The PDK used here is ASAP7 with modified .lib files: the timing, capacitance and power values were changed, while the .lef, .gds and wire RC files are unchanged. All results below are for the modified .lib, and differ from what the original PDK gives.

[config.mk]
export PLATFORM = asap7
export DESIGN_NAME = barrel_shift_left_pipe
export DESIGN_NICKNAME = d
export VERILOG_FILES = /design/src/rtl/barrel_shift_left_pipe.sv
export SDC_FILE = /design/constraint.sdc
export NUM_CORES = 1
export LEC_CHECK = 0
export BUFFER_PORTS_ARGS = -buffer_cell BUFx4_ASAP7_75t_R
export CAP_MARGIN = 20
export CORE_MARGIN = 0.5
export CORE_UTILIZATION = 40
export CORNER = TC
export CTS_CLUSTER_DIAMETER = 40
export DETAILED_ROUTE_END_ITERATION = 10
export PLACE_DENSITY_LB_ADDON = 0.2
export SYNTH_ARGS = -nofsm -noshare
export SYNTH_HDL_FRONTEND = slang
export SYNTH_SLANG_ARGS = --single-unit
export TC_NLDM_LIB_FILES = /design/modified/asap7sc7p5t_AO_RVT_TT_nldm_211120.lib /design/modified/asap7sc7p5t_INVBUF_RVT_TT_nldm_220122.lib /design/modified/asap7sc7p5t_OA_RVT_TT_nldm_211120.lib /design/modified/asap7sc7p5t_SIMPLE_RVT_TT_nldm_211120.lib /design/modified/asap7sc7p5t_SEQ_RVT_TT_nldm_220123.lib
export TNS_END_PERCENT = 10
[constraint.sdc]
# times in ps, capacitances in fF
create_clock -name clk -period 180 [get_ports clk]
set_input_delay 9 -clock clk [delete_from_list [all_inputs] [get_ports clk]]
set_output_delay 9 -clock clk [all_outputs]
set_load 2 [all_outputs]
[src/rtl/barrel_shift_left_pipe.sv]
// rtl/barrel_shift_left_pipe.sv - pipelined left barrel shifter/rotator with valid/ready on both sides
module barrel_shift_left_pipe #(
    parameter int WIDTH = 8,
    parameter int CNT_W = $clog2(WIDTH)
) (
    input  logic             clk,
    input  logic             rst,
    input  logic             in_valid,
    output logic             in_ready,
    input  logic [WIDTH-1:0] in_data,
    input  logic [CNT_W-1:0] in_count,
    input  logic             in_rot,
    output logic             out_valid,
    input  logic             out_ready,
    output logic [WIDTH-1:0] out_data,
    output logic             out_lost
);

    logic [CNT_W-1:0]            stage_valid;
    logic [CNT_W-1:0]            stage_rot;
    logic [CNT_W-1:0]            stage_lost;
    logic [CNT_W-1:0][WIDTH-1:0] stage_data;
    logic [CNT_W-1:0][CNT_W-1:0] stage_cnt;

    logic [CNT_W-1:0]            src_rot;
    logic [CNT_W-1:0]            src_lost;
    logic [CNT_W-1:0][WIDTH-1:0] src_data;
    logic [CNT_W-1:0][CNT_W-1:0] src_cnt;

    logic [CNT_W-1:0][WIDTH-1:0] nxt_data;
    logic [CNT_W-1:0]            nxt_lost;

    logic [CNT_W-1:0]            move;
    logic [CNT_W-1:0]            load;
    logic                        cnt_unused;

    // A stage moves if the output drains or any stage below it is empty,
    // which lets bubbles collapse without a per-stage ready chain.
    always_comb begin
        logic room;
        move = '0;
        load = '0;
        room = out_ready;
        for (int i = CNT_W - 1; i >= 0; i--) begin
            move[i] = stage_valid[i] && room;
            room    = room || !stage_valid[i];
        end
        in_ready = !stage_valid[0] || move[0];
        load[0]  = in_valid && in_ready;
        for (int i = 1; i < CNT_W; i++) begin
            load[i] = move[i-1];
        end
    end

    always_comb begin
        src_data    = '0;
        src_cnt     = '0;
        src_rot     = '0;
        src_lost    = '0;
        src_data[0] = in_data;
        src_cnt[0]  = in_count;
        src_rot[0]  = in_rot;
        src_lost[0] = 1'b0;
        for (int i = 1; i < CNT_W; i++) begin
            src_data[i] = stage_data[i-1];
            src_cnt[i]  = stage_cnt[i-1];
            src_rot[i]  = stage_rot[i-1];
            src_lost[i] = stage_lost[i-1];
        end
    end

    // Stage i shifts by WIDTH>>(i+1) under count bit CNT_W-1-i (MSB first).
    always_comb begin
        int               sh;
        logic [WIDTH-1:0] spill;
        nxt_data = '0;
        nxt_lost = '0;
        for (int i = 0; i < CNT_W; i++) begin
            sh    = WIDTH >> (i + 1);
            spill = src_data[i] >> (WIDTH - sh);
            if (src_cnt[i][CNT_W-1-i]) begin
                if (src_rot[i]) begin
                    nxt_data[i] = (src_data[i] << sh) | spill;
                    nxt_lost[i] = 1'b0;
                end else begin
                    nxt_data[i] = src_data[i] << sh;
                    nxt_lost[i] = src_lost[i] || (|spill);
                end
            end else begin
                nxt_data[i] = src_data[i];
                nxt_lost[i] = src_lost[i] && !src_rot[i];
            end
        end
    end

    always_ff @(posedge clk or posedge rst) begin
        if (rst) begin
            stage_valid <= '0;
            stage_data  <= '0;
            stage_cnt   <= '0;
            stage_rot   <= '0;
            stage_lost  <= '0;
        end else begin
            for (int i = 0; i < CNT_W; i++) begin
                if (load[i]) begin
                    stage_valid[i] <= 1'b1;
                    stage_data[i]  <= nxt_data[i];
                    stage_cnt[i]   <= src_cnt[i];
                    stage_rot[i]   <= src_rot[i];
                    stage_lost[i]  <= nxt_lost[i];
                end else if (move[i]) begin
                    stage_valid[i] <= 1'b0;
                end
            end
        end
    end

    assign out_valid  = stage_valid[CNT_W-1];
    assign out_data   = stage_data[CNT_W-1];
    assign out_lost   = stage_lost[CNT_W-1] && !stage_rot[CNT_W-1];
    assign cnt_unused = ^stage_cnt[CNT_W-1];

endmodule

[asap7_excerpts/config.mk]
# Excerpt of asap7/config.mk
# The design's config.mk overrides what is set with ?=.
export DONT_USE_CELLS          = *x1p*_ASAP7* *xp*_ASAP7*
export DONT_USE_CELLS          += SDF* ICG*
export PLACE_DENSITY ?= 0.60
export MIN_ROUTING_LAYER       ?= M2
export MIN_CLK_ROUTING_LAYER   ?= M4
export MAX_ROUTING_LAYER       ?= M7
[asap7_excerpts/tech.lef]
# Excerpt of asap7/lef/asap7_tech_1x_201209.lef
LAYER M2
  TYPE ROUTING ;
  DIRECTION HORIZONTAL ;
  WIDTH 0.018 ;
  PITCH 0.045 0.036 ;
END M2
LAYER M3
  TYPE ROUTING ;
  DIRECTION VERTICAL ;
  PITCH 0.036 ;
  WIDTH 0.018 ;
END M3
LAYER M4
  TYPE ROUTING ;
  DIRECTION HORIZONTAL ;
  PITCH 0.048 ;
  WIDTH 0.024 ;
END M4
LAYER M5
  TYPE ROUTING ;
  DIRECTION VERTICAL ;
  PITCH 0.048 ;
  WIDTH 0.024 ;
END M5
LAYER M6
  TYPE ROUTING ;
  DIRECTION HORIZONTAL ;
  PITCH 0.064 ;
  WIDTH 0.032 ;
END M6
LAYER M7
  TYPE ROUTING ;
  DIRECTION VERTICAL ;
  PITCH 0.064 ;
  WIDTH 0.032 ;
  TYPE ROUTING ;
  DIRECTION VERTICAL ;
END M7
# Excerpt of asap7/lef/asap7sc7p5t_28_R_1x_220121a.lef
SITE asap7sc7p5t
  CLASS CORE ;
  SIZE 0.054 BY 0.270 ;
END asap7sc7p5t
[asap7_excerpts/setRC.tcl]
# Excerpt of asap7/setRC.tcl
# Resistance in kohm and capacitance in fF, per um of wire. Final timing uses extracted values instead.
set_layer_rc -layer M2 -resistance 4.62311E-02 -capacitance 1.84542E-01
set_layer_rc -layer M3 -resistance 3.63251E-02 -capacitance 1.53955E-01
set_layer_rc -layer M4 -resistance 2.03083E-02 -capacitance 1.89434E-01
set_layer_rc -layer M5 -resistance 1.93005E-02 -capacitance 1.71593E-01
set_layer_rc -layer M6 -resistance 1.18619E-02 -capacitance 1.76146E-01
set_layer_rc -layer M7 -resistance 1.25311E-02 -capacitance 1.47030E-01
set_wire_rc -signal -resistance 3.23151E-02 -capacitance 1.73323E-01
set_wire_rc -clock -resistance 5.13971E-02 -capacitance 1.44549E-01
[asap7_excerpts/modified/cells.lib]
/* modified .lib (not the original values) */
/* An excerpt, not the whole library; the values are the modified ones that the flow read. It holds,
   for a selection of cell families, the type with the most total area after synthesis. It also
   covers part of the worst setup path after synthesis. Some of that path's arcs have their delay
   table, with only the index points near the path's slews and loads. The other tables are samples,
   cut to their first index points. Units and nominal conditions, the same in each file, are given
   once. Other cells, attributes and tables are omitted. */
/* /design/modified/asap7sc7p5t_AO_RVT_TT_nldm_211120.lib (modified) */
library (asap7sc7p5t_AO_RVT_TT_nldm_211120) {
  delay_model : table_lookup;
  capacitive_load_unit (1,ff);
  leakage_power_unit : "1pW";
  time_unit : "1ps";
  voltage_unit : "1V";
  nom_voltage : 0.7;
  lu_table_template (delay_template_7x7_x1) {
    variable_1 : input_net_transition;
    variable_2 : total_output_net_capacitance;
  }
  power_lut_template (power_template_7x7_x1) {
    variable_1 : input_transition_time;
    variable_2 : total_output_net_capacitance;
  }
  cell (AO21x1_ASAP7_75t_R) {
    area : 0.08748;
    leakage_power () {
      value : 126.186;
    }
    pin (Y) {
      direction : output;
      function : "(A1 * A2) + (B)";
      max_capacitance : 46.08;
      timing () {
        related_pin : "A1";
        timing_sense : positive_unate;
        timing_type : combinational;
        cell_rise (delay_template_7x7_x1) {
          index_1 ("5, 10");
          index_2 ("0.72, 1.44, 2.88");
          values ( \
            "10.9385, 13.0855, 16.9867", \
            "11.6654, 13.8113, 17.7089" \
          );
        }
      }
      internal_power () {
        related_pin : "B";
        when : "(!A1 * !A2)";
        rise_power (power_template_7x7_x1) {
          index_1 ("5, 10, 20");
          index_2 ("0.72, 1.44, 2.88");
          values ( \
            "0.0849005, 0.0883058, 0.0910938", \
            "0.0814061, 0.0846191, 0.0875095", \
            "0.0779822, 0.0806901, 0.0843377" \
          );
        }
      }
    }
    pin (A1) {
      direction : input;
      capacitance : 0.517103;
      rise_capacitance : 0.517103;
      fall_capacitance : 0.509155;
    }
    pin (A2) {
      direction : input;
      capacitance : 0.530119;
      rise_capacitance : 0.530119;
      fall_capacitance : 0.529737;
    }
    pin (B) {
      direction : input;
      capacitance : 0.530785;
      rise_capacitance : 0.524994;
      fall_capacitance : 0.530785;
    }
  }
}
/* /design/modified/asap7sc7p5t_INVBUF_RVT_TT_nldm_220122.lib (modified) */
library (asap7sc7p5t_INVBUF_RVT_TT_nldm_211120) {
  lu_table_template (delay_template_7x7_x1) {
    variable_1 : input_net_transition;
    variable_2 : total_output_net_capacitance;
  }
  cell (BUFx2_ASAP7_75t_R) {
    area : 0.0729;
    leakage_power () {
      value : 266.031;
    }
    pin (Y) {
      direction : output;
      function : "A";
      max_capacitance : 92.16;
    }
    pin (A) {
      direction : input;
      capacitance : 0.587707;
      rise_capacitance : 0.587707;
      fall_capacitance : 0.587653;
    }
  }
  cell (BUFx6f_ASAP7_75t_R) {
    area : 0.1458;
    pin (Y) {
      direction : output;
      function : "A";
      max_capacitance : 184.32;
      timing () {
        related_pin : "A";
        timing_sense : positive_unate;
        timing_type : combinational;
        cell_rise (delay_template_7x7_x1) {
          index_1 ("10, 20");
          index_2 ("2.88, 5.76, 11.52");
          values ( \
            "8.53835, 9.79493, 12.0094", \
            "10.2573, 11.5087, 13.714" \
          );
        }
      }
    }
    pin (A) {
      direction : input;
      capacitance : 1.32316;
      rise_capacitance : 1.32186;
      fall_capacitance : 1.32316;
    }
  }
  cell (INVx1_ASAP7_75t_R) {
    area : 0.04374;
    leakage_power () {
      value : 57.2979;
    }
    pin (Y) {
      direction : output;
      function : "!A";
      max_capacitance : 46.08;
      timing () {
        related_pin : "A";
        timing_sense : negative_unate;
        timing_type : combinational;
        cell_rise (delay_template_7x7_x1) {
          index_1 ("5, 10, 20");
          index_2 ("0.72, 1.44, 2.88");
          values ( \
            "3.45357, 4.92063, 7.78775", \
            "4.34968, 5.80795, 8.65645", \
            "5.7966, 7.6343, 10.5823" \
          );
        }
      }
    }
    pin (A) {
      direction : input;
      capacitance : 0.595131;
      rise_capacitance : 0.595131;
      fall_capacitance : 0.594861;
    }
  }
}
/* /design/modified/asap7sc7p5t_OA_RVT_TT_nldm_211120.lib (modified) */
library (asap7sc7p5t_OA_RVT_TT_nldm_211120) {
  lu_table_template (delay_template_7x7_x1) {
    variable_1 : input_net_transition;
    variable_2 : total_output_net_capacitance;
  }
  power_lut_template (power_template_7x7_x1) {
    variable_1 : input_transition_time;
    variable_2 : total_output_net_capacitance;
  }
  cell (OA21x2_ASAP7_75t_R) {
    area : 0.10206;
    leakage_power () {
      value : 250.729;
    }
    pin (Y) {
      direction : output;
      function : "(A1 * B) + (A2 * B)";
      max_capacitance : 92.16;
      timing () {
        related_pin : "A1";
        timing_sense : positive_unate;
        timing_type : combinational;
        cell_rise (delay_template_7x7_x1) {
          index_1 ("5, 10");
          index_2 ("1.44, 2.88, 5.76");
          values ( \
            "17.2486, 20.2644, 25.4988", \
            "18.4923, 21.5061, 26.734" \
          );
        }
      }
      internal_power () {
        related_pin : "B";
        when : "(!A1 * A2)";
        rise_power (power_template_7x7_x1) {
          index_1 ("5, 10, 20");
          index_2 ("1.44, 2.88");
          values ( \
            "0.245434, 0.257294", \
            "0.240201, 0.251704", \
            "0.234288, 0.239614" \
          );
        }
      }
    }
    pin (A1) {
      direction : input;
      capacitance : 0.443747;
      rise_capacitance : 0.437716;
      fall_capacitance : 0.443747;
    }
    pin (A2) {
      direction : input;
      capacitance : 0.467913;
      rise_capacitance : 0.467139;
      fall_capacitance : 0.467913;
    }
    pin (B) {
      direction : input;
      capacitance : 0.458123;
      rise_capacitance : 0.458123;
      fall_capacitance : 0.452089;
    }
  }
}
/* /design/modified/asap7sc7p5t_SIMPLE_RVT_TT_nldm_211120.lib (modified) */
library (asap7sc7p5t_SIMPLE_RVT_TT_nldm_211120) {
  lu_table_template (delay_template_7x7_x1) {
    variable_1 : input_net_transition;
    variable_2 : total_output_net_capacitance;
  }
  cell (AND2x2_ASAP7_75t_R) {
    area : 0.08748;
    leakage_power () {
      value : 178.245;
    }
    pin (Y) {
      direction : output;
      function : "(A * B)";
      max_capacitance : 92.16;
      timing () {
        related_pin : "A";
        timing_sense : positive_unate;
        timing_type : combinational;
        cell_rise (delay_template_7x7_x1) {
          index_1 ("5, 10");
          index_2 ("1.44, 2.88");
          values ( \
            "9.8108, 11.6199", \
            "10.4223, 12.226" \
          );
        }
      }
    }
    pin (A) {
      direction : input;
      capacitance : 0.575158;
      rise_capacitance : 0.575158;
      fall_capacitance : 0.559423;
    }
    pin (B) {
      direction : input;
      capacitance : 0.626323;
      rise_capacitance : 0.62597;
      fall_capacitance : 0.626323;
    }
  }
  cell (NAND2x1_ASAP7_75t_R) {
    area : 0.08748;
    leakage_power () {
      value : 95.7973;
    }
    pin (Y) {
      direction : output;
      function : "(!A) + (!B)";
      max_capacitance : 46.08;
    }
    pin (A) {
      direction : input;
      capacitance : 1.18822;
      rise_capacitance : 1.18822;
      fall_capacitance : 1.14477;
    }
    pin (B) {
      direction : input;
      capacitance : 1.1884;
      rise_capacitance : 1.18661;
      fall_capacitance : 1.1884;
    }
  }
  cell (NAND2x2_ASAP7_75t_R) {
    area : 0.1458;
    pin (Y) {
      direction : output;
      function : "(!A) + (!B)";
      max_capacitance : 92.16;
      timing () {
        related_pin : "B";
        timing_sense : negative_unate;
        timing_type : combinational;
        cell_rise (delay_template_7x7_x1) {
          index_1 ("20, 40");
          index_2 ("1.44, 2.88, 5.76");
          values ( \
            "11.9712, 15.0582, 20.2932", \
            "16.0069, 20.1553, 26.7731" \
          );
        }
      }
    }
    pin (A) {
      direction : input;
      capacitance : 2.30646;
      rise_capacitance : 2.30646;
      fall_capacitance : 2.21705;
    }
    pin (B) {
      direction : input;
      capacitance : 2.44742;
      rise_capacitance : 2.44577;
      fall_capacitance : 2.44742;
    }
  }
  cell (NOR2x1_ASAP7_75t_R) {
    area : 0.08748;
    leakage_power () {
      value : 108.323;
    }
    pin (Y) {
      direction : output;
      function : "(!A * !B)";
      max_capacitance : 46.08;
      timing () {
        related_pin : "A";
        timing_sense : negative_unate;
        timing_type : combinational;
        cell_rise (delay_template_7x7_x1) {
          index_1 ("5, 10");
          index_2 ("0.72, 1.44");
          values ( \
            "6.45732, 8.40936", \
            "7.50346, 9.4709" \
          );
        }
      }
    }
    pin (A) {
      direction : input;
      capacitance : 1.19162;
      rise_capacitance : 1.14685;
      fall_capacitance : 1.19162;
    }
    pin (B) {
      direction : input;
      capacitance : 1.21044;
      rise_capacitance : 1.21044;
      fall_capacitance : 1.2075;
    }
  }
  cell (OR3x1_ASAP7_75t_R) {
    area : 0.08748;
    leakage_power () {
      value : 104.714;
    }
    pin (Y) {
      direction : output;
      function : "(A) + (B) + (C)";
      max_capacitance : 46.08;
    }
    pin (A) {
      direction : input;
      capacitance : 0.697981;
      rise_capacitance : 0.697981;
      fall_capacitance : 0.695506;
    }
    pin (B) {
      direction : input;
      capacitance : 0.652613;
      rise_capacitance : 0.639257;
      fall_capacitance : 0.652613;
    }
    pin (C) {
      direction : input;
      capacitance : 0.652951;
      rise_capacitance : 0.638348;
      fall_capacitance : 0.652951;
    }
  }
  cell (OR4x2_ASAP7_75t_R) {
    area : 0.11664;
    pin (Y) {
      direction : output;
      function : "(A) + (B) + (C) + (D)";
      max_capacitance : 92.16;
      timing () {
        related_pin : "C";
        timing_sense : positive_unate;
        timing_type : combinational;
        cell_fall (delay_template_7x7_x1) {
          index_1 ("10, 20, 40");
          index_2 ("5.76, 11.52");
          values ( \
            "49.8424, 60.1563", \
            "51.5733, 61.89", \
            "54.8702, 65.1975" \
          );
        }
      }
    }
    pin (A) {
      direction : input;
      capacitance : 0.701217;
      rise_capacitance : 0.701217;
      fall_capacitance : 0.70002;
    }
    pin (B) {
      direction : input;
      capacitance : 0.650861;
      rise_capacitance : 0.637032;
      fall_capacitance : 0.650861;
    }
    pin (C) {
      direction : input;
      capacitance : 0.647022;
      rise_capacitance : 0.633595;
      fall_capacitance : 0.647022;
    }
    pin (D) {
      direction : input;
      capacitance : 0.667571;
      rise_capacitance : 0.653053;
      fall_capacitance : 0.667571;
    }
  }
  cell (TIEHIx1_ASAP7_75t_R) {
    area : 0.04374;
    leakage_power () {
      value : 0.859296;
    }
    pin (H) {
      direction : output;
      function : "1";
    }
  }
}
/* /design/modified/asap7sc7p5t_SEQ_RVT_TT_nldm_220123.lib (modified) */
library (asap7sc7p5t_SEQ_RVT_TT_nldm_220123) {
  lu_table_template (delay_template_7x7) {
    variable_1 : input_net_transition;
    variable_2 : total_output_net_capacitance;
  }
  power_lut_template (passive_power_template_7x1) {
    variable_1 : input_transition_time;
  }
  cell (DFFASRHQNx1_ASAP7_75t_R) {
    area : 0.37908;
    leakage_power () {
      value : 331.838;
    }
    pin (QN) {
      direction : output;
      function : "IQN";
      max_capacitance : 46.08;
      timing () {
        related_pin : "CLK";
        timing_sense : non_unate;
        timing_type : rising_edge;
        cell_fall (delay_template_7x7) {
          index_1 ("5, 10");
          index_2 ("1.44, 2.88, 5.76");
          values ( \
            "50.5757, 58.478, 70.1614", \
            "52.0764, 59.9825, 71.6658" \
          );
        }
      }
    }
    pin (CLK) {
      direction : input;
      capacitance : 0.379577;
      rise_capacitance : 0.379577;
      fall_capacitance : 0.378099;
      internal_power () {
        when : "(!D * !RESETN * !SETN * !QN)";
        rise_power (passive_power_template_7x1) {
          index_1 ("5, 10, 20");
          values ( \
            "0.267014, 0.264108, 0.259228" \
          );
        }
      }
    }
    pin (D) {
      direction : input;
      capacitance : 0.460577;
      rise_capacitance : 0.460577;
      fall_capacitance : 0.458179;
    }
    pin (RESETN) {
      direction : input;
      capacitance : 0.606628;
      rise_capacitance : 0.606628;
      fall_capacitance : 0.604606;
    }
    pin (SETN) {
      direction : input;
      capacitance : 0.885149;
      rise_capacitance : 0.883337;
      fall_capacitance : 0.885149;
    }
    ff (IQN,IQNN) {
      clear : "!SETN";
      clocked_on : "CLK";
      next_state : "!D";
      preset : "!RESETN";
    }
  }
}
Results with the modified .lib:
* Word-level counts from Yosys, hierarchy flattened
Index checks and enable logic that the tools add are counted.
** Word-level totals
- Output and inout bits :: 11
- Logic and storage cells :: 58
- Input bits :: 16
- Register bits after elaboration :: 36
** Operators by class
- Reductions and logical operators :: 23
- Muxes and demuxes :: 18
- Bitwise gates (word level) :: 3
** Operator list (count)
- two-way mux 8 bit :: 6
- two-way mux 1 bit :: 12
- OR 8 x 1 -> 8 bit :: 1
- OR 8 x 2 -> 8 bit :: 1
- OR 8 x 4 -> 8 bit :: 1
- logical AND 1 bit :: 7
- logical NOT 1 bit :: 6
- nonzero test 2 bit :: 3
- logical OR 1 bit :: 5
- OR reduction 4 bit :: 1
- OR reduction 2 bit :: 1

* Depth between registers and ports, before layout
- Word-level depth :: 7
- Depth in mapped cells :: 4
- Mapped depth without buffers :: 3

* Worst setup path after synthesis
No wires, ideal clock.
- Path type :: register to register
- Start point :: register stage_valid[2]
- End point :: register stage_data (netlist bit src_data[10])
- Arrival :: 157.7 ps
- Period minus slack after synthesis :: 173.8 ps
- Stages on the path, launching flop included :: 5
- Required time :: 163.9 ps
- Library setup time :: 16.1 ps
- Path buffers :: 1
- Path slack :: 6.2 ps
- Path through :: DFFASRHQNx1 -> OR4x2 -> NAND2x2 -> BUFx6f -> OA21x2
** On the way
- Longest elaborated chain between the ends :: 6
** Ends and longest elaborated chain
- start, declared :: RTL line 19 : logic [CNT_W-1:0] stage_valid;
- start signal, assigned :: RTL line 98 : stage_valid <= '0;
- start signal, assigned by index :: RTL line 106 : stage_valid[i] <= 1'b1;
- start signal, assigned by index :: RTL line 112 : stage_valid[i] <= 1'b0;
- logical NOT 1 bit :: RTL line 46 : room = room || !stage_valid[i];
- logical OR 1 bit (2 in a row) :: RTL line 46
- logical AND 1 bit :: RTL line 45 : move[i] = stage_valid[i] && room;
- logical OR 1 bit :: RTL line 48 : in_ready = !stage_valid[0] || move[0];
- logical AND 1 bit :: RTL line 49 : load[0] = in_valid && in_ready;
- end signal, assigned by index :: RTL line 107 : stage_data[i] <= nxt_data[i];
- end, declared :: RTL line 22 : logic [CNT_W-1:0][WIDTH-1:0] stage_data;
Every way passes these cells.
A chain may end at the register's enable or synchronous reset.

* Worst setup path in the final report
- Start point :: register stage_valid[0]
- End point :: output port in_ready
** On the way
- Longest elaborated chain between the ends :: 2
- Elaborated cells on any way between the ends :: 3
- Those cells by class :: reduce/logical (3)
** Ends and longest elaborated chain
- logical NOT 1 bit / logical AND 1 bit (equally long branches) :: RTL line 48, 45
- logical OR 1 bit (*) :: RTL line 48
- end, declared :: RTL line 9 : output logic in_ready,
Mark *: on every way between the ends. The rest lies on a longest branch, timed or not.

* The excerpt's cells in the synthesized netlist
** Instances and area
- DFFASRHQNx1 :: count 36, area of all instances 13.647 µm²
- AO21x1 :: count 42, area of all instances 3.674 µm²
- OA21x2 :: count 28, area of all instances 2.858 µm²
- AND2x2 :: count 17, area of all instances 1.487 µm²
- INVx1 :: count 31, area of all instances 1.356 µm²
- BUFx2 :: count 8, area of all instances 0.583 µm²
- NAND2x1 :: count 5, area of all instances 0.437 µm²
- BUFx6f :: count 2, area of all instances 0.292 µm²
- OR3x1 :: count 3, area of all instances 0.262 µm²
- NOR2x1 :: count 2, area of all instances 0.175 µm²
- NAND2x2 :: count 1, area of all instances 0.146 µm²
- OR4x2 :: count 1, area of all instances 0.117 µm²
- TIEHIx1 :: count 1, area of all instances 0.044 µm²
- other types (8) :: count 27, area of all instances 3.106 µm²
- all cells :: count 204, area of all instances 28.183 µm²

* Worst setup path after synthesis, arc by arc
No wires, ideal clock.
** Launch
- Path type :: register to register
- Clock arrival at the launching flip-flop :: 0.0 ps
** Arc by arc
- DFFASRHQNx1 :: arc CLK to QN, edge in and out rise to fall, input transition 0.0 ps, load 3.96 fF, cell delay 61.4 ps
- OR4x2 :: arc C to Y, edge in and out fall to fall, input transition 39.2 ps, load 5.90 fF, cell delay 55.0 ps
- NAND2x2 :: arc B to Y, edge in and out fall to rise, input transition 28.5 ps, load 2.20 fF, cell delay 15.5 ps
- BUFx6f :: arc A to Y, edge in and out rise to rise, input transition 16.7 ps, load 4.56 fF, cell delay 10.4 ps
- OA21x2 :: arc A1 to Y, edge in and out rise to rise, input transition 5.8 ps, load 0.46 fF, cell delay 15.4 ps
** At the end point
- Arrival :: 157.7 ps
- Required time :: 163.9 ps
- Path slack :: 6.2 ps

Results with the modified .lib:
==> flow_metrics.env <==
export IMPL_seq_area_frac_synth_pct=48.42
export IMPL_path_clk_slew_ps=15
export IMPL_status="finished, final reports clean"
export IMPL_antennaDiodeCount=0
export IMPL_rsz0062_at_grt="no"
export IMPL_vdd_drop_max_mv=4.146
export IMPL_dpl_hpwl_um=340.6
export IMPL_cts_buffers=5
export IMPL_synth_ff_latch_count=36
export IMPL_fin_tns_setup_ps=0
export IMPL_synthCells=204
export IMPL_worst_setup_path_start_kind="flip-flop"
export IMPL_syn_area_per_cell_um2=0.1382
export IMPL_die_h_um=9.393
export IMPL_routed_wl_um=443
export IMPL_power_mw=0.7524
export IMPL_htreeDepth=2
export IMPL_r2r_start="stage_valid[0]"
export IMPL_worst_ep_arrival_time_ps=165
export IMPL_layout_drive_gt1_share_pct=35.48
export IMPL_synth_cell_types=21
export IMPL_combinationalPowerShare_pct=41.1
export IMPL_final_core_util_pct=52.19
export IMPL_p_clk_share_pct=15.3
export IMPL_grt_start_max_net_pins=37
export IMPL_drv_slew=0
export IMPL_p_per_area_nw_per_um2=21410
export IMPL_p_sw_mw=0.2333
export IMPL_grt_usage_pct=7.073
export IMPL_gp_congestion=0.5009
export IMPL_dieArea_um2=88.23
export IMPL_nNetsFinal=294
export IMPL_seqPwrFrac_pct=43.7
export IMPL_drtIter0Drc=30
export IMPL_finalInstanceArea_um2=35.15
export IMPL_yosys_area_top_type="DFFASRHQNx1"
export IMPL_layout_commonest_cell="AO21x1"
export IMPL_drt_pre_antenna_iters=3
export IMPL_initial_core_util_pct=41.84
export IMPL_whs_ps=4.778
export IMPL_clock_skew_ps=2.182
export IMPL_clk_latency_ps=26
export IMPL_worstHoldStart="out_ready"
export IMPL_ys_async_sr_fraction_pct=100.0
export IMPL_p_leak_nw=31.81
export IMPL_hp_class="in2reg"
export IMPL_ys_flop_type="DFFASRHQNx1"
export IMPL_required_ps=171
export IMPL_worst_slew_margin_rel_pct=60.15
export IMPL_finalWorstSetupSlack_ps=6.491
export IMPL_ff2ff_path_depth=3
export IMPL_synth_top_cell_area_share_pct=48.42
export IMPL_p_sw_share_pct=31.00
export IMPL_cts_tree="built"
export IMPL_grt_pass1_wl_um=808
export IMPL_post_route_min_period_ps=173.5
export IMPL_core_um2=67.36
export IMPL_syn_cell_area_um2=28.18
export IMPL_cts_buffer_depth=2
export IMPL_cp_end_kind="primary output"
export IMPL_pre_cts_ws_ps=12.62
export IMPL_r2r_end="src_data[11]"
export IMPL_placed_area_um2=34.03
export IMPL_wl_per_cell_um=1.307
export IMPL_r2r_setup_slack_ps=14
export IMPL_overflow=0
export IMPL_fillers=384
export IMPL_finalCritPeriodShare_pct=96.39
export IMPL_critPathMaxFanout=14
export IMPL_io_pins=27
export IMPL_vias=1874
export IMPL_layout_common_cells="42 x AO21x1, 36 x DFFASRHQNx1, 36 x TIEHIx1, 31 x INVx1, 28 x OA21x2"
export IMPL_holdPathEnd="stage_valid[2]"
export IMPL_clock_sinks=36
export IMPL_io_buffers=26
export IMPL_clock_fmax_ghz=5.763
export IMPL_die_w_um=9.393
export IMPL_drc_errors=0
export IMPL_syn_to_final_growth_pct=24.73
export IMPL_cts_root_buf="BUFx2"
export IMPL_rows=30
export IMPL_drv_cap=0
export IMPL_tightest_slew_ps=127.5
export IMPL_ant_nets=0
export IMPL_grt_pass1_vias=1899
export IMPL_vias_per_cell=5.528
export IMPL_setup_viol=0
export IMPL_dp_cells=324
export IMPL_p_int_mw=0.5192
export IMPL_holdPathStages=4
export IMPL_hold_violations=0
export IMPL_critPathKind="reg2out"
export IMPL_layoutNonFillerInstCount=339
export IMPL_synth_area_top_cells="DFFASRHQNx1 48%, AO21x1 13%, OA21x2 10%"
export IMPL_ys_warnings_count=1
==> cell usage after synthesis, types with 2 or more instances <==
| master | count |
|---|---|
| OR3x1 | 3 |
| AND2x2 | 17 |
| OAI21x1 | 11 |
| NOR2x1 | 2 |
| DFFASRHQNx1 | 36 |
| BUFx6f | 2 |
| AO22x1 | 3 |
| INVx1 | 31 |
| AO21x1 | 42 |
| OA21x2 | 28 |
| OR4x1 | 2 |
| NAND2x1 | 5 |
| AOI21x1 | 7 |
| BUFx2 | 8 |
==> sequential cells by signal (all words and copies together) (netlist names) <==
signal / count
src_data: 16
out_data: 8
src_cnt: 3
stage_lost: 3
stage_rot: 3
stage_valid: 3
==> worst max-delay path by stage <==
stage	startpoint	end	slack (ps)	depth (start not counted)
CTS	stage_valid[0]	in_ready	3	3
detailed placement	stage_valid[0]	src_data[11]	13	3
global placement	stage_valid[0]	src_data[11]	14	3
finish	stage_valid[0]	in_ready	6	3
global route	stage_valid[0]	in_ready	0.4	3
floorplan	stage_valid[2]	src_data[10]	6	4
==> worst max-delay path, stage by stage (launching register included) <==
cell	delay [ps]
DFFASRHQNx1	58
OR4x2	47
BUFx3	16
BUFx4	15
==> what timing repair did <==
action                                  CTS  global route
hold buffers                              5             1
resized for setup                         0             0
setup buffers                             0             1
endpoints found under the hold margin     4             1
endpoints found under the setup margin    0             1
==> power by group through the flow <==
stage	clock network [mW]	logic (mW)	registers (mW)
CTS	0.118	0.310	0.330
floorplan	0	0.240	0.329
global placement	0	0.306	0.333
global route	0.124	0.326	0.333
finish	0.115	0.309	0.329
detailed placement	0	0.308	0.335
==> logic make-up (layout without fill, tap and decap cells) <==
kind of cell | Yosys count | in the layout | synth area share [%]
other | 1 | 36 | 0.1552
and+or+nand+nor | 34 | 34 | 11.12
buffers and inverters | 41 | 81 | 7.915
AOI/OAI and AO/OA | 92 | 92 | 32.38
DFF | 36 | 36 | 48.42
==> final cells by class <==
type	instances	area, um2	area share (%)
sequential	36	13.65	38.82
multi-input combinational	126	12.26	34.88
timing repair buffer	42	3.966	11.28
tap	60	1.750	4.977
tie	36	1.575	4.479
inverter	31	1.356	3.857
clock buffer	6	0.4811	1.369
clock inverter	2	0.1166	0.3318
==> metal layers <==
layer  part of all wire [%]  wire, um  track usage, %  up-vias
M1                        -         -               -      790
M2                       40       179           14.79     1028
M3                       53       234           15.36       45
M4                      4.5        20           1.914       11
M5                      2.0         9           2.187        0
M6                        0         0               0        0
M7                        0         0               0        -
Power figures use the tool's default switching activity.
